<file path="config.mk">
export PLATFORM = asap7
export DESIGN_NAME = cgra_offload_ctrl
export DESIGN_NICKNAME = d
export VERILOG_FILES = /design/src/rtl/cgra_offload_ctrl.sv
export SDC_FILE = /design/constraint.sdc
export NUM_CORES = 1
export LEC_CHECK = 0
export BUFFER_PORTS_ARGS = -buffer_cell BUFx2_ASAP7_75t_R
export CORE_AREA = 0.8 0.8 16.7 16.9
export CORNER = TC
export CTS_CLUSTER_DIAMETER = 30
export DETAILED_ROUTE_END_ITERATION = 8
export DIE_AREA = 0 0 17.5 17.7
export PLACE_DENSITY = 0.72
export REMOVE_ABC_BUFFERS = 1
export SLEW_MARGIN = 20
export SYNTH_ARGS = -nofsm -noshare
export SYNTH_HDL_FRONTEND = slang
export SYNTH_SLANG_ARGS = --single-unit
</file>
<file path="constraint.sdc">
# times in ps, capacitances in fF
create_clock -name clk_i -period 470 [get_ports clk_i]
set_input_delay 47 -clock clk_i [delete_from_list [all_inputs] [get_ports clk_i]]
set_output_delay 47 -clock clk_i [all_outputs]
set_load 0.5 [all_outputs]
</file>
<file path="src/rtl/cgra_offload_ctrl.sv">
// Stalls the RISC-V pipeline while a custom-0 instruction in EX runs on the CGRA,
// then releases it for one cycle with the CGRA result steered onto VALUResult.
module cgra_offload_ctrl #(
    parameter logic [6:0] OPCODE  = 7'b0001011,
    parameter int         TIMEOUT = 1024,
    parameter int         CNT_W   = 11
) (
    input  logic        clk_i,
    input  logic        start_i,
    input  logic [31:0] ex_instr_i,
    input  logic        ex_valid_i,
    input  logic [31:0] rs1_data_i,
    input  logic [31:0] rs2_data_i,
    output logic        cgra_req_o,
    output logic [9:0]  cgra_func_o,
    output logic [31:0] cgra_opa_o,
    output logic [31:0] cgra_opb_o,
    input  logic        cgra_ack_i,
    input  logic        cgra_done_i,
    input  logic [31:0] cgra_result_i,
    output logic        stall_o,
    output logic        valu_sel_o,
    output logic [31:0] valu_result_o,
    output logic        timeout_o
);
    typedef enum logic [1:0] {IDLE, ISSUE, WAIT, WB} state_t;

    localparam logic [CNT_W-1:0] CNT_LAST = CNT_W'(TIMEOUT - 1);

    state_t           state_q, state_d;
    logic             skip_q;
    logic             hit;
    logic [CNT_W-1:0] cnt_q;
    logic             unused_instr;

    assign unused_instr = ^{ex_instr_i[24:15], ex_instr_i[11:7]};

    // start_i gates hit so the combinational stall path is also quiet during reset.
    assign hit = start_i & ex_valid_i & (ex_instr_i[6:0] == OPCODE) & ~skip_q;

    always_ff @(posedge clk_i or negedge start_i) begin
        if (!start_i) state_q <= IDLE;
        else          state_q <= state_d;
    end

    always_comb begin
        state_d    = state_q;
        stall_o    = 1'b0;
        valu_sel_o = 1'b0;
        case (state_q)
            IDLE: begin
                stall_o = hit;
                if (hit) state_d = ISSUE;
            end
            ISSUE: begin
                stall_o = 1'b1;
                if (cgra_ack_i) state_d = cgra_done_i ? WB : WAIT;
            end
            WAIT: begin
                stall_o = 1'b1;
                if (cgra_done_i || cnt_q == CNT_LAST) state_d = WB;
            end
            WB: begin
                valu_sel_o = 1'b1;
                state_d    = IDLE;
            end
            default: state_d = IDLE;
        endcase
    end

    always_ff @(posedge clk_i or negedge start_i) begin
        if (!start_i) begin
            skip_q        <= 1'b0;
            cgra_req_o    <= 1'b0;
            cgra_func_o   <= '0;
            cgra_opa_o    <= '0;
            cgra_opb_o    <= '0;
            cnt_q         <= '0;
            valu_result_o <= '0;
            timeout_o     <= 1'b0;
        end else begin
            // Masks the just-retired offload, which is still visible in EX for one cycle.
            skip_q <= (state_q == WB);
            case (state_q)
                IDLE: if (hit) begin
                    cgra_opa_o  <= rs1_data_i;
                    cgra_opb_o  <= rs2_data_i;
                    cgra_func_o <= {ex_instr_i[31:25], ex_instr_i[14:12]};
                    cgra_req_o  <= 1'b1;
                end
                ISSUE: if (cgra_ack_i) begin
                    cgra_req_o <= 1'b0;
                    cnt_q      <= '0;
                    if (cgra_done_i) valu_result_o <= cgra_result_i;
                end
                WAIT: begin
                    cnt_q <= cnt_q + 1'b1;
                    if (cgra_done_i) begin
                        valu_result_o <= cgra_result_i;
                    end else if (cnt_q == CNT_LAST) begin
                        valu_result_o <= '0;
                        timeout_o     <= 1'b1;
                    end
                end
                default: ;
            endcase
        end
    end
endmodule
</file>
<file path="asap7_excerpts/config.mk">
# Excerpt of asap7/config.mk
# The design's config.mk overrides what is set with ?=.
export DONT_USE_CELLS          = *x1p*_ASAP7* *xp*_ASAP7*
export DONT_USE_CELLS          += SDF* ICG*
export PLACE_DENSITY ?= 0.60
export MIN_ROUTING_LAYER       ?= M2
export MIN_CLK_ROUTING_LAYER   ?= M4
export MAX_ROUTING_LAYER       ?= M7
</file>
<file path="asap7_excerpts/tech.lef">
# Excerpt of asap7/lef/asap7_tech_1x_201209.lef
LAYER M2
  TYPE ROUTING ;
  DIRECTION HORIZONTAL ;
  WIDTH 0.018 ;
  PITCH 0.045 0.036 ;
END M2
LAYER M3
  TYPE ROUTING ;
  DIRECTION VERTICAL ;
  PITCH 0.036 ;
  WIDTH 0.018 ;
END M3
LAYER M4
  TYPE ROUTING ;
  DIRECTION HORIZONTAL ;
  PITCH 0.048 ;
  WIDTH 0.024 ;
END M4
LAYER M5
  TYPE ROUTING ;
  DIRECTION VERTICAL ;
  PITCH 0.048 ;
  WIDTH 0.024 ;
END M5
LAYER M6
  TYPE ROUTING ;
  DIRECTION HORIZONTAL ;
  PITCH 0.064 ;
  WIDTH 0.032 ;
END M6
LAYER M7
  TYPE ROUTING ;
  DIRECTION VERTICAL ;
  PITCH 0.064 ;
  WIDTH 0.032 ;
  TYPE ROUTING ;
  DIRECTION VERTICAL ;
END M7
# Excerpt of asap7/lef/asap7sc7p5t_28_R_1x_220121a.lef
SITE asap7sc7p5t
  CLASS CORE ;
  SIZE 0.054 BY 0.270 ;
END asap7sc7p5t
</file>
<file path="asap7_excerpts/setRC.tcl">
# Excerpt of asap7/setRC.tcl
# Resistance in kohm and capacitance in fF, per um of wire. Final timing uses extracted values instead.
set_layer_rc -layer M2 -resistance 4.62311E-02 -capacitance 1.84542E-01
set_layer_rc -layer M3 -resistance 3.63251E-02 -capacitance 1.53955E-01
set_layer_rc -layer M4 -resistance 2.03083E-02 -capacitance 1.89434E-01
set_layer_rc -layer M5 -resistance 1.93005E-02 -capacitance 1.71593E-01
set_layer_rc -layer M6 -resistance 1.18619E-02 -capacitance 1.76146E-01
set_layer_rc -layer M7 -resistance 1.25311E-02 -capacitance 1.47030E-01
set_wire_rc -signal -resistance 3.23151E-02 -capacitance 1.73323E-01
set_wire_rc -clock -resistance 5.13971E-02 -capacitance 1.44549E-01
</file>
<file path="asap7_excerpts/cells.lib">
/* An excerpt, not the whole library; the values are those that the flow read. Cells: for some kinds
   of gate, the type with the most instances after synthesis (run 1). Some cells of the worst setup
   path after synthesis (run 1) are included. Delay tables are given for some arcs of that path, cut
   to the rows and columns near its slews and loads. The other tables are samples, cut to their
   first index points. All files have the units and conditions of the first. Everything else is left
   out. */
/* asap7/lib/NLDM/asap7sc7p5t_AO_RVT_TT_nldm_211120.lib.gz */
library (asap7sc7p5t_AO_RVT_TT_nldm_211120) {
  delay_model : table_lookup;
  capacitive_load_unit (1,ff);
  leakage_power_unit : "1pW";
  time_unit : "1ps";
  voltage_unit : "1V";
  input_threshold_pct_fall : 50;
  input_threshold_pct_rise : 50;
  nom_temperature : 25;
  nom_voltage : 0.7;
  output_threshold_pct_fall : 50;
  output_threshold_pct_rise : 50;
  slew_lower_threshold_pct_fall : 10;
  slew_lower_threshold_pct_rise : 10;
  slew_upper_threshold_pct_fall : 90;
  slew_upper_threshold_pct_rise : 90;
  operating_conditions (PVT_0P7V_25C) {
    process : 1;
    temperature : 25;
    voltage : 0.7;
  }
  lu_table_template (delay_template_7x7_x1) {
    variable_1 : input_net_transition;
    variable_2 : total_output_net_capacitance;
  }
  power_lut_template (power_template_7x7_x1) {
    variable_1 : input_transition_time;
    variable_2 : total_output_net_capacitance;
  }
  cell (AO21x1_ASAP7_75t_R) {
    area : 0.08748;
    leakage_power () {
      value : 121.333;
    }
    pin (Y) {
      direction : output;
      function : "(A1 * A2) + (B)";
      max_capacitance : 46.08;
      internal_power () {
        related_pin : "B";
        when : "(!A1 * !A2)";
        rise_power (power_template_7x7_x1) {
          index_1 ("5, 10, 20");
          index_2 ("0.72, 1.44");
          values ( \
            "0.101072, 0.105126", \
            "0.096912, 0.100737", \
            "0.092836, 0.0960597" \
          );
        }
      }
    }
    pin (A1) {
      direction : input;
      capacitance : 0.556025;
      rise_capacitance : 0.556025;
      fall_capacitance : 0.547479;
    }
    pin (A2) {
      direction : input;
      capacitance : 0.57002;
      rise_capacitance : 0.57002;
      fall_capacitance : 0.56961;
    }
    pin (B) {
      direction : input;
      capacitance : 0.570737;
      rise_capacitance : 0.56451;
      fall_capacitance : 0.570737;
    }
  }
  cell (AO31x2_ASAP7_75t_R) {
    area : 0.23328;
    pin (Y) {
      direction : output;
      function : "(A1 * A2 * A3) + (B)";
      max_capacitance : 92.16;
      timing () {
        related_pin : "A3";
        timing_sense : positive_unate;
        timing_type : combinational;
        cell_fall (delay_template_7x7_x1) {
          index_1 ("5, 10, 20, 40");
          index_2 ("1.44, 2.88, 5.76");
          values ( \
            "20.2473, 23.3334, 28.6238", \
            "21.6734, 24.7576, 30.0473", \
            "24.3187, 27.3941, 32.6787", \
            "28.8561, 31.9973, 37.3423" \
          );
        }
      }
    }
    pin (A1) {
      direction : input;
      capacitance : 1.10756;
      rise_capacitance : 1.09548;
      fall_capacitance : 1.10756;
    }
    pin (A2) {
      direction : input;
      capacitance : 1.03094;
      rise_capacitance : 1.03094;
      fall_capacitance : 1.02899;
    }
    pin (A3) {
      direction : input;
      capacitance : 1.02065;
      rise_capacitance : 1.02065;
      fall_capacitance : 1.01781;
    }
    pin (B) {
      direction : input;
      capacitance : 0.911775;
      rise_capacitance : 0.911775;
      fall_capacitance : 0.910546;
    }
  }
}
/* asap7/lib/NLDM/asap7sc7p5t_INVBUF_RVT_TT_nldm_220122.lib.gz */
library (asap7sc7p5t_INVBUF_RVT_TT_nldm_211120) {
  lu_table_template (delay_template_7x7_x1) {
    variable_1 : input_net_transition;
    variable_2 : total_output_net_capacitance;
  }
  cell (BUFx12f_ASAP7_75t_R) {
    area : 0.26244;
    pin (Y) {
      direction : output;
      function : "A";
      max_capacitance : 368.64;
      timing () {
        related_pin : "A";
        timing_sense : positive_unate;
        timing_type : combinational;
        cell_fall (delay_template_7x7_x1) {
          index_1 ("10, 20");
          index_2 ("5.76, 11.52, 23.04");
          values ( \
            "18.1214, 20.4883, 24.4453", \
            "21.6225, 23.9807, 27.9103" \
          );
        }
      }
    }
    pin (A) {
      direction : input;
      capacitance : 2.34288;
      rise_capacitance : 2.34288;
      fall_capacitance : 2.34141;
    }
  }
  cell (INVx1_ASAP7_75t_R) {
    area : 0.04374;
    leakage_power () {
      value : 51.1588;
    }
    pin (Y) {
      direction : output;
      function : "!A";
      max_capacitance : 46.08;
    }
    pin (A) {
      direction : input;
      capacitance : 0.619928;
      rise_capacitance : 0.619928;
      fall_capacitance : 0.619647;
    }
  }
}
/* asap7/lib/NLDM/asap7sc7p5t_OA_RVT_TT_nldm_211120.lib.gz */
library (asap7sc7p5t_OA_RVT_TT_nldm_211120) {
  cell (OA211x2_ASAP7_75t_R) {
    area : 0.11664;
    leakage_power () {
      value : 158.446;
    }
    pin (Y) {
      direction : output;
      function : "(A1 * B * C) + (A2 * B * C)";
      max_capacitance : 92.16;
    }
    pin (A1) {
      direction : input;
      capacitance : 0.488092;
      rise_capacitance : 0.483123;
      fall_capacitance : 0.488092;
    }
    pin (A2) {
      direction : input;
      capacitance : 0.516908;
      rise_capacitance : 0.516651;
      fall_capacitance : 0.516908;
    }
    pin (B) {
      direction : input;
      capacitance : 0.393812;
      rise_capacitance : 0.393812;
      fall_capacitance : 0.387549;
    }
    pin (C) {
      direction : input;
      capacitance : 0.404454;
      rise_capacitance : 0.404454;
      fall_capacitance : 0.395856;
    }
  }
}
/* asap7/lib/NLDM/asap7sc7p5t_SEQ_RVT_TT_nldm_220123.lib */
library (asap7sc7p5t_SEQ_RVT_TT_nldm_220123) {
  lu_table_template (delay_template_7x7) {
    variable_1 : input_net_transition;
    variable_2 : total_output_net_capacitance;
  }
  power_lut_template (passive_power_template_7x1) {
    variable_1 : input_transition_time;
  }
  cell (DFFASRHQNx1_ASAP7_75t_R) {
    area : 0.37908;
    leakage_power () {
      value : 288.555;
    }
    pin (QN) {
      direction : output;
      function : "IQN";
      max_capacitance : 46.08;
      timing () {
        related_pin : "CLK";
        timing_sense : non_unate;
        timing_type : rising_edge;
        cell_fall (delay_template_7x7) {
          index_1 ("5, 10, 20");
          index_2 ("2.88, 5.76");
          values ( \
            "67.2161, 80.6453", \
            "68.9454, 82.3745", \
            "72.3062, 85.7377" \
          );
        }
      }
    }
    pin (CLK) {
      direction : input;
      capacitance : 0.462899;
      rise_capacitance : 0.462899;
      fall_capacitance : 0.461096;
      internal_power () {
        when : "(!D * !RESETN * !SETN * !QN)";
        rise_power (passive_power_template_7x1) {
          index_1 ("5, 10");
          values ( \
            "0.267014, 0.264108" \
          );
        }
      }
    }
    pin (D) {
      direction : input;
      capacitance : 0.561679;
      rise_capacitance : 0.561679;
      fall_capacitance : 0.558755;
    }
    pin (RESETN) {
      direction : input;
      capacitance : 0.73979;
      rise_capacitance : 0.73979;
      fall_capacitance : 0.737324;
    }
    pin (SETN) {
      direction : input;
      capacitance : 1.07945;
      rise_capacitance : 1.07724;
      fall_capacitance : 1.07945;
    }
    ff (IQN,IQNN) {
      clear : "!SETN";
      clocked_on : "CLK";
      next_state : "!D";
      preset : "!RESETN";
    }
  }
}
/* asap7/lib/NLDM/asap7sc7p5t_SIMPLE_RVT_TT_nldm_211120.lib.gz */
library (asap7sc7p5t_SIMPLE_RVT_TT_nldm_211120) {
  lu_table_template (delay_template_7x7_x1) {
    variable_1 : input_net_transition;
    variable_2 : total_output_net_capacitance;
  }
  cell (NOR2x1_ASAP7_75t_R) {
    area : 0.08748;
    leakage_power () {
      value : 82.0628;
    }
    pin (Y) {
      direction : output;
      function : "(!A * !B)";
      max_capacitance : 46.08;
    }
    pin (A) {
      direction : input;
      capacitance : 1.00136;
      rise_capacitance : 0.963743;
      fall_capacitance : 1.00136;
    }
    pin (B) {
      direction : input;
      capacitance : 1.01718;
      rise_capacitance : 1.01718;
      fall_capacitance : 1.01471;
    }
  }
  cell (OR2x2_ASAP7_75t_R) {
    area : 0.08748;
    pin (Y) {
      direction : output;
      function : "(A) + (B)";
      max_capacitance : 92.16;
      timing () {
        related_pin : "B";
        timing_sense : positive_unate;
        timing_type : combinational;
        cell_fall (delay_template_7x7_x1) {
          index_1 ("20, 40");
          index_2 ("1.44, 2.88");
          values ( \
            "27.3217, 30.7461", \
            "33.2661, 36.7419" \
          );
        }
      }
    }
    pin (A) {
      direction : input;
      capacitance : 0.506717;
      rise_capacitance : 0.495458;
      fall_capacitance : 0.506717;
    }
    pin (B) {
      direction : input;
      capacitance : 0.520764;
      rise_capacitance : 0.520764;
      fall_capacitance : 0.519559;
    }
  }
}
</file>
# Word level (Yosys, flattened, before mapping)
# Index checks and enable logic that the tools add are counted.
word_totals:
  register_bits: 122
  out_inout_bits: 110
op_classes:
  add_sub_neg: 1
  eq_ne: 10
  mux: 17
  bitwise: 5
  n_reduce_logical: 11
ops:
  columns: ["op", "n"]
  rows:
  - ["$mux W32", 4]
  - ["$pmux W32 S2", 1]
  - ["$pmux W11 S2", 1]
  - ["$add A11 B1 Y11 const B", 1]
  - ["$eq A11 B10 Y1 const B", 1]
  - ["$mux W11", 1]
  - ["$reduce_and A3 Y1", 3]
  - ["$ne A2 B2 Y1 const B", 4]
  - ["$pmux W2 S4", 1]
  - ["$eq A7 B4 Y1 const B", 1]
  - ["$mux W2", 3]
  - ["$eq A2 B2 Y1 const B", 2]
  - ["$mux W1", 4]
  - ["$pmux W1 S2", 2]
  - ["$reduce_and A2 Y1", 2]
  - ["$reduce_and A4 Y1", 1]
  - ["$reduce_bool A2 Y1", 2]
  - ["$and A1 B1 Y1", 3]
  - ["$ne A3 B3 Y1 const B", 1]
  - ["$eq A2 B1 Y1 const B", 1]
  - ["$logic_not A2 Y1", 1]
  - ["$not A1 Y1", 2]
  - ["$reduce_or A2 Y1", 1]
  - ["$logic_or A1 B1 Y1", 1]

# Longest topological paths before layout
# Gate-level depths: netlist (run 1).
logic_depth:
  depth_word: 5
  mapped_depth: 8
  depth_no_buf: 4

# Least setup slack after synthesis (run 1)
# OpenSTA, ideal clock, no wires.
synth_timing:
  kind: "reg-to-reg"
  from: "reg cnt_q[1]"
  to: "reg valu_result_o[10]"
  setup_time_ps: 7.9
  arrival_time_ps: 285.8
  setup_slack_ps: 176.3
  path_stages_with_launch: 8
  path_buffers: 3
  period_less_slack_ps: 293.7
  path_cell_list: "DFFASRHQNx1 OR5x1 BUFx6f OR4x1 OR2x2 BUFx12f BUFx12f AO31x2"
synth_between:
  elab_chain_cells: 3
synth_lines:
  columns: ["element", "line", "source"]
  rows:
  - ["from (decl)", "33", "logic [CNT_W-1:0] cnt_q;"]
  - ["from (signal assigned)", "97", "cnt_q <= cnt_q + 1'b1;"]
  - ["$eq A11 B10 Y1", "100", "end else if (cnt_q == CNT_LAST) begin"]
  - ["$ne A3 B3 Y1 (no line)", null, null]
  - ["$reduce_and A4 Y1 (no line)", null, null]
  - ["to (signal assigned)", "94", "if (cgra_done_i) valu_result_o <= cgra_result_i;"]
  - ["to (signal assigned)", "99", "valu_result_o <= cgra_result_i;"]
  - ["to (decl)", "23", "output logic [31:0] valu_result_o,"]
# Every way passes these cells.
# A chain may end at the register's enable or synchronous reset.

# Worst setup path after layout (run 1)
layout_timing:
  from: "reg cnt_q[1]"
  to: "reg valu_result_o[19]"
# The elaborated chain is that of the path after synthesis.

# The excerpt's cells in the synthesized netlist (run 1)
synth_cells_by_type:
  columns: ["cell_type", "n", "total_area_um2"]
  rows:
  - ["DFFASRHQNx1", 122, 46.248]
  - ["INVx1", 116, 5.074]
  - ["AO21x1", 78, 6.823]
  - ["NOR2x1", 78, 6.823]
  - ["OA211x2", 36, 4.199]
  - ["AO31x2", 32, 7.465]
  - ["BUFx12f", 4, 1.050]
  - ["OR2x2", 3, 0.262]
  - ["types not in the excerpt (20)", 92, 8.617]
  - ["total", 561, 86.561]

# Slew, load and delay along the worst setup path after synthesis (run 1)
# OpenSTA, ideal clock, no wires.
synth_launch:
  kind: "reg-to-reg"
  launch_clk_at_ps: 0.0
synth_arcs:
  columns: ["cell_type", "arc", "edges", "input_slew_ps", "load_fF", "cell_delay_ps", "t_out_ps"]
  rows:
  - ["DFFASRHQNx1", "CLK to QN", "rise to fall", 0.0, 4.65, 73.7, 73.7]
  - ["OR5x1", "B to Y", "fall to fall", 49.4, 1.20, 52.7, 126.5]
  - ["BUFx6f", "A to Y", "fall to fall", 20.2, 5.67, 23.5, 149.9]
  - ["OR4x1", "C to Y", "fall to fall", 11.3, 2.04, 44.1, 194.0]
  - ["OR2x2", "B to Y", "fall to fall", 23.3, 2.34, 30.5, 224.5]
  - ["BUFx12f", "A to Y", "fall to fall", 14.4, 9.06, 21.0, 245.5]
  - ["BUFx12f", "A to Y", "fall to fall", 10.7, 10.18, 20.2, 265.7]
  - ["AO31x2", "A3 to Y", "fall to fall", 11.4, 0.56, 20.2, 285.8]
synth_path_end:
  arrival_time_ps: 285.8
  required_ps: 462.1
  setup_slack_ps: 176.3

==> results of run 1 <==
-- registers in the layout (all words and copies together) (netlist names) --
name           count
cgra_req_o         1
skip_q             1
valu_result_o     32
cgra_opa_o        32
cgra_func_o       10
state_q            2
cnt_q             11
cgra_opb_o        32
timeout_o          1
-- metrics by stage --
step           TNS [ps]  utilization  setup WS (ps)  cells
6_report              0        0.496            104   1180
5_1_grt               0        0.496           92.5   1180
4_1_cts               0        0.480            104   1126
3_5_place_dp          0        0.434            113   1004
3_3_place_gp          0        0.434            117   1004
2_1_floorplan    -20996            -           -293    644
-- power groups by stage --
stage | clock network (mW) | logic [mW] | registers, mW
floorplan | 0 | 0.219 | 0.400
global placement | 0 | 0.334 | 0.401
detailed placement | 0 | 0.337 | 0.403
CTS | 0.338 | 0.351 | 0.397
global route | 0.349 | 0.377 | 0.401
finish | 0.333 | 0.356 | 0.397
-- layout make-up --
| cell class | count | area share |
|---|---|---|
| clock buffer | 24 | 0.0359 |
| clock inverter | 8 | 0.00535 |
| inverter | 117 | 0.0410 |
| multi-input combinational | 283 | 0.251 |
| sequential | 122 | 0.369 |
| tap | 118 | 0.0274 |
| tie | 122 | 0.0425 |
| timing repair buffer | 386 | 0.228 |
-- metal layers --
| layer | up-vias | track usage | share of wire |
|---|---|---|---|
| M1 | 2667 | - | - |
| M2 | 3719 | 0.178 | 0.35 |
| M3 | 527 | 0.144 | 0.47 |
| M4 | 103 | 0.0413 | 0.14 |
| M5 | 2 | 0.0230 | 0.037 |
| M6 | 0 | 0 | 0 |
| M7 | - | 0 | 0 |
-- worst max path at each step --
stage,start,to,slack [ps],depth (start not counted)
after global placement,state_q[0]$_DFFE_PN0P_,cgra_func_o[3]$_DFFE_PN0P_,117,5
after global routing,state_q[0]$_DFFE_PN0P_,stall_o,93,4
after detailed placement,state_q[0]$_DFFE_PN0P_,cgra_func_o[2]$_DFFE_PN0P_,113,4
after floorplan,state_q[0]$_DFFE_PN0P_,cgra_opb_o[21]$_DFFE_PN0P_,-293,3
after CTS,state_q[0]$_DFFE_PN0P_,stall_o,104,4
final,cnt_q[1]$_DFFE_PN0P_,valu_result_o[19]$_DFFE_PN0P_,104,4
-- layout by cell type (no fill, tap or decap), drive strengths merged, types with 3 or more instances in the layout --
master,Yosys,final
BUF,38,410
NOR2,78,78
OR4,5,5
DFFASRHQN,122,122
TIEHI,1,122
OA21,7,7
AND3,4,4
NAND2,6,6
INV,117,125
OAI21,7,7
AO21,78,78
AND2,4,4
OA211,36,36
OR2,3,3
OR3,10,10
AOI21,4,4
AO31,32,32
-- worst max-delay path, delay by kind of cell (launching register included) --
kind / cells / cell delay, ps
AOI/OAI and AO/OA: 1 / 41
DFF: 1 / 81
and+or+nand+nor: 3 / 217
-- cell families after synthesis --
family	count (synthesis)	synth area share
AO/OA/AOI/OAI	167	0.242
XOR/XNOR	1	0.00185
buffers and inverters	155	0.102
other	1	0.000505
AND/OR/NAND/NOR	115	0.119
flip-flops	122	0.534
==> results.md, run 1 <==
* Outcome: finished clean
* M2 Wirelength at ~740 microns
* I/O pin cnt at between 200 and 250
* Synth cell types at 28
* CTS tree: done
* Clock Power Share at 0.306
* Part of the power in registers at 0.366
* All-Layer GR Usage at 0.0778
* Pwr Density at between 8000 and 9000 nW/um^2
* Post-route ant nets at 0
* Largest stage delay, worst path at 82 ps
* CP max FO at 32
* Hold path cells at 3
* Max-slew violations at 0
* Combinational share of power at 0.328
* N_diodes at 0
* Clock Skews at roughly 6.2 ps
* Synth cell count leaders: DFFASRHQNx1 (122), INVx1 (116), AO21x1 (78), NOR2x1 (78), OA211x2 (36)
* Area delta synth->final at 44.9%
* Worst Hold Launch: rs2_data_i[24]
* Power Total at roughly 1.1 mW
* Synth area leaders: DFFASRHQNx1 (53%), AO31x2 (8.6%), AO21x1 (7.9%), NOR2x1 (7.9%), INVx1 (5.9%)
* Worst EP required at around 540 ps
* Arrival time worst endpoint at 440 ps
* Routed len/inst at between 1.5 and 2 microns
* Share of layout cells above drive strength 1 at 0.475
* Die Y at about 18 microns
* First-pass GRT wire length at 3.16 mm
* Period utilisation layout at 0.780
* # nets final at 1182
* Slowest cell on crit path: OR2x2
* Clock latency on the worst-skew pair at roughly 83 ps
* Worst Path Class, Setup: reg -> reg
* Placed Area at 110 sq um
* Reg2Reg Depth at 4
* RD Place Congestion at approximately 0.53
* Reg clk slew, reported paths at around 15 ps
* Design area at approximately 130 sq um
* Minimum hold slack at between 4 and 5 ps
* Fmax at 2730 MHz
* Area fraction of the dominant cell type after synthesis at 0.534
* Syn Area/Cell at 0.154 sq um
* Min cycle time layout at approximately 370 ps
* Synth Instances at 561
* Filler cells at around 1.2k
* Largest net degree at the start of global routing at 57
* DRC at 0
* Vias in the first global route at 6316
* Die Width at approximately 18 microns
* Vias per cell at between 5 and 6
* CP endpoint kind: register
* CTS buffer count at 17
* Post-CTS setup buffers at 0
* Post-Route WL at between 2 and 2.5 mm
* CP cell instances: OR5x1 > OR4x1 > OR2x2 > AO31x2
* Detailed Place HPWL at between 1 and 1.5 mm
* Via count at 7018
* Hold_buf cts at 90
* Reg-to-reg slack, setup at 104 ps
* Routed wl M3 at 994 microns
* Cell Int Power at between 0.7 and 0.8 mW
* I/O Buffers at roughly 230
* FFs w/ async S/R, synth at 1.00
* Final setup fails at 0
* Reg-to-Reg End: valu_result_o[19]$_DFFE_PN0P_
* CORE AREA at roughly 250 sq um
* Hold path endpoint: cgra_opb_o[24]$_DFFE_PN0P_
* Critical Path Source Type: register
* YS warnings at 1
* FP Rows at 59
* Grt total ovfl at 0
* Net Sw Power at 0.332 mW
* R2R Path Start: cnt_q[1]$_DFFE_PN0P_
* Clk buf depth at 2
* Starting Density at 0.342
* Register area at 46.2 sq um
* Register area share after synthesis at 0.534
* Most used flip-flop cell after synthesis: DFFASRHQNx1
* Clock sink total at ~120
* Net Sw Frac at 0.305
* HP Class: in -> reg
* Area of the multi-input gates at ~31 sq um
* Max H-tree Level at 4
* Leak at ~100 nW
* DR WL M4 at 298 microns
* RSZ-0062 raised after global routing: no
* Hold Fails Final Rpt at 0
* Max-cap violations at 0
* Most numerous cell in the Yosys netlist: DFFASRHQNx1
* Starting DRT DRC Count at ~130
* Dominant cell type by area after synthesis: DFFASRHQNx1
* Rel. slew slack at 0.412
* Clock Tree Root: BUFx4
* Synthesized area at 86.6 sq um
* Die Area at 310 sq um
* Resized Gates After CTS at 0
* Post-synthesis register bit count at approximately 120
* Worst Tran Pin Value at roughly 190 ps
* Iteration count of the initial detailed-routing pass at 4
* Maximum vdd drop at approximately 2.5 mV
(Power assumes the default switching activity.)
==> run 2: changes to the inputs <==
--- a/config.mk
+++ b/config.mk
@@ -11,7 +11,7 @@
 export CTS_CLUSTER_DIAMETER = 30
 export DETAILED_ROUTE_END_ITERATION = 8
 export DIE_AREA = 0 0 17.5 17.7
-export PLACE_DENSITY = 0.72
+export PLACE_DENSITY = 0.74
 export REMOVE_ABC_BUFFERS = 1
 export SLEW_MARGIN = 20
 export SYNTH_ARGS = -nofsm -noshare
==> constraint.sdc (replaced) <==
# times in ps, capacitances in fF
create_clock -name clk_i -period 300 [get_ports clk_i]
set_input_delay 30 -clock clk_i [delete_from_list [all_inputs] [get_ports clk_i]]
set_output_delay 30 -clock clk_i [all_outputs]
set_load 0.5 [all_outputs]
==> results.md, run 2 (synthesized netlist as in run 1, its figures left out) <==
* Clock Skews at between 4 and 5 ps
* CP endpoint kind: primary output
* Pwr Density at between 10000 and 15000 nW/um^2
* Arrival time worst endpoint at 265 ps
* Largest regs: cgra_opa_o x32, cgra_opb_o x32, valu_result_o x32
* FP Rows at between 50 and 60
* CORE AREA at 253 sq um
* Worst Tran Pin Value at between 100 and 150 ps
* Clk buf depth at 2
* Vias in the first global route at a little over 7k
* Period utilisation layout at 0.983
* Die Y at 17.7 microns
* Fin util at 0.534
* All-Layer GR Usage at 0.0847
* Starting DRT DRC Count at 134
* Clock Power Share at 0.293
* Min cycle time layout at 295 ps
* M2 Wirelength at slightly below 800 microns
* Post-Route WL at ~2.3 mm
* DR WL M4 at 279 microns
* I/O Buffers at ~230
* Setup TNS at 0 ps
* Filler cells at between 1k and 1.5k
* Starting Density at 0.342
* Grt M3 use at 0.174
* Worst EP required at approximately 270 ps
* Outcome: finished clean
* N_diodes at 0
* CTS tree: done
* RSZ-0062 raised after global routing: yes
* Critical Path Source Type: register
* Worst slack, placed at roughly 21 ps
* Net Sw Power at 0.525 mW
* # nets final at 1298
* Area delta synth->final at 56.1%
* Cell Int Power at about 1.2 mW
* Clock latency on the worst-skew pair at 82 ps
* Routed len/inst at 1.77 microns
* Final setup fails at 0
* DRC at 0
* CP Launch Point: skip_q$_DFF_PN0_
* Fmax at ~3400 MHz
* M2 Resource Use GR at 0.182
* Most common cell after layout, fill and taps aside: BUFx2
* Most frequent cells in the layout: BUFx2 (467), DFFASRHQNx1 (122), TIEHIx1 (122), INVx1 (116), NOR2x1 (78)
* Die Width at 17.5 microns
* CP max FO at 2
* Share of layout cells above drive strength 1 at 0.525
* Via count at ~7.6k
* Layer with the highest usage: M2
* Routed wl M3 at 1.16 mm
* Clock Tree Root: BUFx4
* Worst Path Class, Setup: reg -> out
* Minimum hold slack at just under 3 ps
* Vias per cell at slightly below 6
* Max-slew violations at 0
* First-pass GRT wire length at roughly 3.4 mm
* Die Area at approximately 310 sq um
* Clock sink total at approximately 120
* Maximum vdd drop at slightly above 4 mV
* Largest net degree at the start of global routing at 123
* Rel. slew slack at 0.638
* Hold Fails Final Rpt at 0
* Net Sw Frac at 0.300
* M4 usage at 0.0367
* Max-cap violations at 0
* RD Place Congestion at approximately 0.53
* Combinational share of power at 0.357
* Reg clk slew, reported paths at approximately 14 ps
* Post-route ant nets at 0
* I/O pin cnt at 243
* R2R Path Start: cnt_q[4]$_DFFE_PN0P_
* Detailed Place HPWL at 1.42 mm
* Max H-tree Level at 4
* Grt total ovfl at 0
* Power Total at 1.75 mW
* CTS buffer count at 17
* Post-CTS setup buffers at 0
* Iteration count of the initial detailed-routing pass at 4
* Part of the power in registers at 0.349
* Leak at around 110 nW
* Final setup margin at between 4 and 5 ps
* HP Class: in -> async
## run 2: power by group through the flow
stage,registers (mW),clock network [mW],logic [mW]
after floorplan,0.627,0,0.343
after global placement,0.618,0,0.556
after detailed placement,0.620,0,0.560
after CTS,0.612,0.521,0.611
after global routing,0.616,0.539,0.657
final,0.612,0.514,0.625
## run 2: final cells by class
class                           instances  area (sq um)  area share
Clock inverter                          5         0.379     0.00281
Multi-Input combinational cell        283          31.4       0.233
Tie cell                              122          5.34      0.0395
Tap cell                              118          3.44      0.0255
Sequential cell                       122          46.2       0.342
Inverter                              117          5.15      0.0381
Timing Repair Buffer                  502          38.5       0.285
Clock buffer                           24          4.61      0.0341
## run 2: stage by stage
step                      instance area [sq um]  std cells
final                                       135       1293
after global routing                        135       1293
after CTS                                   132       1260
after detailed placement                    112       1022
after global placement                      112       1022
after floorplan                            88.2        644
## run 2: path summary, 6_finish.rpt
check	end	slack, ps	cells past startpoint
hold reg to reg	timeout_o$_DFFE_PN0P_	57	1
max in group asynchronous	cgra_opb_o[26]$_DFFE_PN0P_	183	5
min in group clk_i	cgra_opb_o[12]$_DFFE_PN0P_	4	4
setup / recovery	stall_o	5	5
hold / removal	cgra_opb_o[21]$_DFFE_PN0P_	3	4
setup reg to reg	valu_result_o[25]$_DFFE_PN0P_	14	5
## run 2: repair_timing
action,4_1_cts,5_1_grt
pin swaps,1,0
hold endpoints to repair,150,73
resized for setup,0,1
hold buffers,209,32
endpoints found under the setup margin,1,1
## run 2: routing by layer
layer | share of wire | up-vias
M6 | 0 | 0
M5 | 0.034 | 0
M4 | 0.12 | 116
M2 | 0.34 | 4057
M7 | 0 | -
M1 | - | 2896
M3 | 0.51 | 548
## run 2: critical path: stages, from the launching register on
cell,delay (ps)
DFFASRHQNx1,54
AND4x1,33
AND4x1,36
OR3x1,20
OA21x2,23
BUFx3,17
==> run 3: changes to the inputs <==
--- a/config.mk
+++ b/config.mk
@@ -11,7 +11,7 @@
 export CTS_CLUSTER_DIAMETER = 30
 export DETAILED_ROUTE_END_ITERATION = 8
 export DIE_AREA = 0 0 17.5 17.7
-export PLACE_DENSITY = 0.74
+export PLACE_DENSITY = 0.72
 export REMOVE_ABC_BUFFERS = 1
 export SLEW_MARGIN = 20
 export SYNTH_ARGS = -nofsm -noshare
==> constraint.sdc (replaced) <==
# times in ps, capacitances in fF
create_clock -name clk_i -period 335 [get_ports clk_i]
set_input_delay 33.5 -clock clk_i [delete_from_list [all_inputs] [get_ports clk_i]]
set_output_delay 33.5 -clock clk_i [all_outputs]
set_load 0.5 [all_outputs]
==> results.md, run 3 (synthesized netlist as in run 1, its figures left out) <==
* M2 Wirelength at ~730 microns
* Post-route insts no fill at roughly 1.2k
* Net Sw Frac at 0.296
* Design area at roughly 130 sq um
* Hold path cells at 4
* Worst Hold Launch: ex_instr_i[28]
* CORE AREA at 253 sq um
* RSZ-0062 raised after global routing: no
* Final setup fails at 0
* RD Place Congestion at about 0.54
* Pwr Density at 12000 nW/um^2
* Min cycle time layout at roughly 320 ps
* DR WL M4 at slightly above 300 microns
* Iteration count of the initial detailed-routing pass at 4
* Largest net degree at the start of global routing at roughly 120
* Fmax at between 3000 and 4000 MHz
* Die Area at 310 sq um
* Critical Path Source Type: register
* Clock Skews at just under 5 ps
* Hold Fails Final Rpt at 0
* Clk buf depth at 2
* Number of cells after detailed placement at between 1k and 1.5k
* Reg2Reg Depth at 5
* Worst EP required at 302 ps
* Cell Int Power at 1.09 mW
* I/O Buffers at about 230
* Starting DRT DRC Count at roughly 120
* Period utilisation layout at 0.942
* Area delta synth->final at 49.8%
* Reg-to-Reg End: valu_result_o[9]$_DFFE_PN0P_
* Clock sink total at roughly 120
* Worst Path Class, Setup: reg -> out
* R2R Path Start: cnt_q[5]$_DFFE_PN0P_
* Reg-to-reg slack, setup at 29 ps
* Worst Tran Pin Value at ~180 ps
* DRC at 0
* Power Total at approximately 1.6 mW
* CP max FO at 9
* Max-cap violations at 0
* Vias per cell at 5.85
* CP Launch Point: state_q[0]$_DFFE_PN0P_
* Max H-tree Level at 4
* Clock Tree Root: BUFx4
* First-pass GRT wire length at between 3 and 4 mm
* Starting Density at 0.342
* Maximum vdd drop at ~3.7 mV
* Most frequent cells in the layout: BUFx2 (413), DFFASRHQNx1 (122), TIEHIx1 (122), INVx1 (116), NOR2x1 (78)
* Routed wl M3 at 988 microns
* Die Y at about 18 microns
* Part of the power in registers at 0.355
* Share of layout cells above drive strength 1 at 0.498
* FP Rows at slightly below 60
* # nets final at between 1k and 1.5k
* Post-route ant nets at 0
* Hold path endpoint: cgra_func_o[6]$_DFFE_PN0P_
* Post-Route WL at between 2 and 2.5 mm
* Largest regs: cgra_opa_o x32, cgra_opb_o x32, valu_result_o x32
* N_diodes at 0
* CP endpoint kind: primary output
* I/O pin cnt at between 200 and 250
* Detailed Place HPWL at ~1.4 mm
* Clock Power Share at 0.304
* All-Layer GR Usage at 0.0821
* Most common cell after layout, fill and taps aside: BUFx2
* Combinational share of power at 0.342
* Placed Area at 111 sq um
* CTS tree: done
* Reg clk slew, reported paths at 15 ps
* Minimum hold slack at around 5.2 ps
* Vias in the first global route at a little under 7k
* Outcome: finished clean
* Clock latency on the worst-skew pair at ~80 ps
* HP Class: in -> reg
* Max-slew violations at 0
* Rel. slew slack at 0.427
* Arrival time worst endpoint at ~280 ps
* Leak at ~110 nW
* Grt total ovfl at 0
* Die Width at approximately 18 microns
* Via count at 7187
* CTS buffer count at 17
* Routed len/inst at between 1.5 and 2 microns
* Resized Gates After CTS at 0
* Net Sw Power at about 0.46 mW
==> run 3: cell types whose count changed in the layout (fill, tap and decap cells not counted), sizes merged <==
cell	previous run	this run
BUF	526	463
INV	122	121
==> run 3: worst max-delay path, cell delays in order, from the launching register on <==
cell and delay [ps]:
DFFASRHQNx1 82, INVx1 40, OR3x1 39, OA21x2 19, BUFx2 19
==> run 3: what timing repair did <==
item / 4_1_cts / 5_1_grt
endpoints found under the hold margin: 173 / 0
setup buffers: 0 / 0
hold buffers: 184 / 0
==> run 3: how the worst max path moves through the flow <==
| stage | endpoint |
|---|---|
| 2_1_floorplan | cgra_opb_o[21]$_DFFE_PN0P_ |
| 3_3_place_gp | valu_result_o[10]$_DFFE_PN0P_ |
| 3_5_place_dp | valu_result_o[9]$_DFFE_PN0P_ |
| 4_1_cts | stall_o |
| 5_1_grt | stall_o |
| 6_report | stall_o |
==> run 3: per-stage QoR <==
step	setup slack, ps	utilization	TNS (ps)
after floorplan	-428	-	-32717
after global placement	38.3	0.439	0
after detailed placement	37.4	0.439	0
after CTS	14.0	0.513	0
after global routing	4.30	0.513	0
final	19.5	0.513	0
==> run 3: power by group through the flow <==
| stage | logic, mW | registers, mW | clock network, mW |
|---|---|---|---|
| 5_1_grt | 0.560 | 0.557 | 0.497 |
| 4_1_cts | 0.533 | 0.552 | 0.482 |
| 3_3_place_gp | 0.491 | 0.558 | 0 |
| 3_5_place_dp | 0.495 | 0.560 | 0 |
| 2_1_floorplan | 0.307 | 0.562 | 0 |
| 6_report | 0.532 | 0.552 | 0.473 |
==> run 3: final cells by class <==
type / count / area [sq um]
tap: 118 / 3.44
fill: 1225 / 123
inverter: 117 / 5.15
tie: 122 / 5.34
sequential: 122 / 46.2
multi-input combinational: 283 / 31.4
timing repair buffer: 436 / 32.8
clock buffer: 27 / 4.93
clock inverter: 4 / 0.306
==> run 3: routing by layer <==
metal	part of all wire	global-route usage
M7	0	0
M3	0.47	0.160
M5	0.031	0.0212
M2	0.35	0.185
M4	0.15	0.0390
M6	0	0
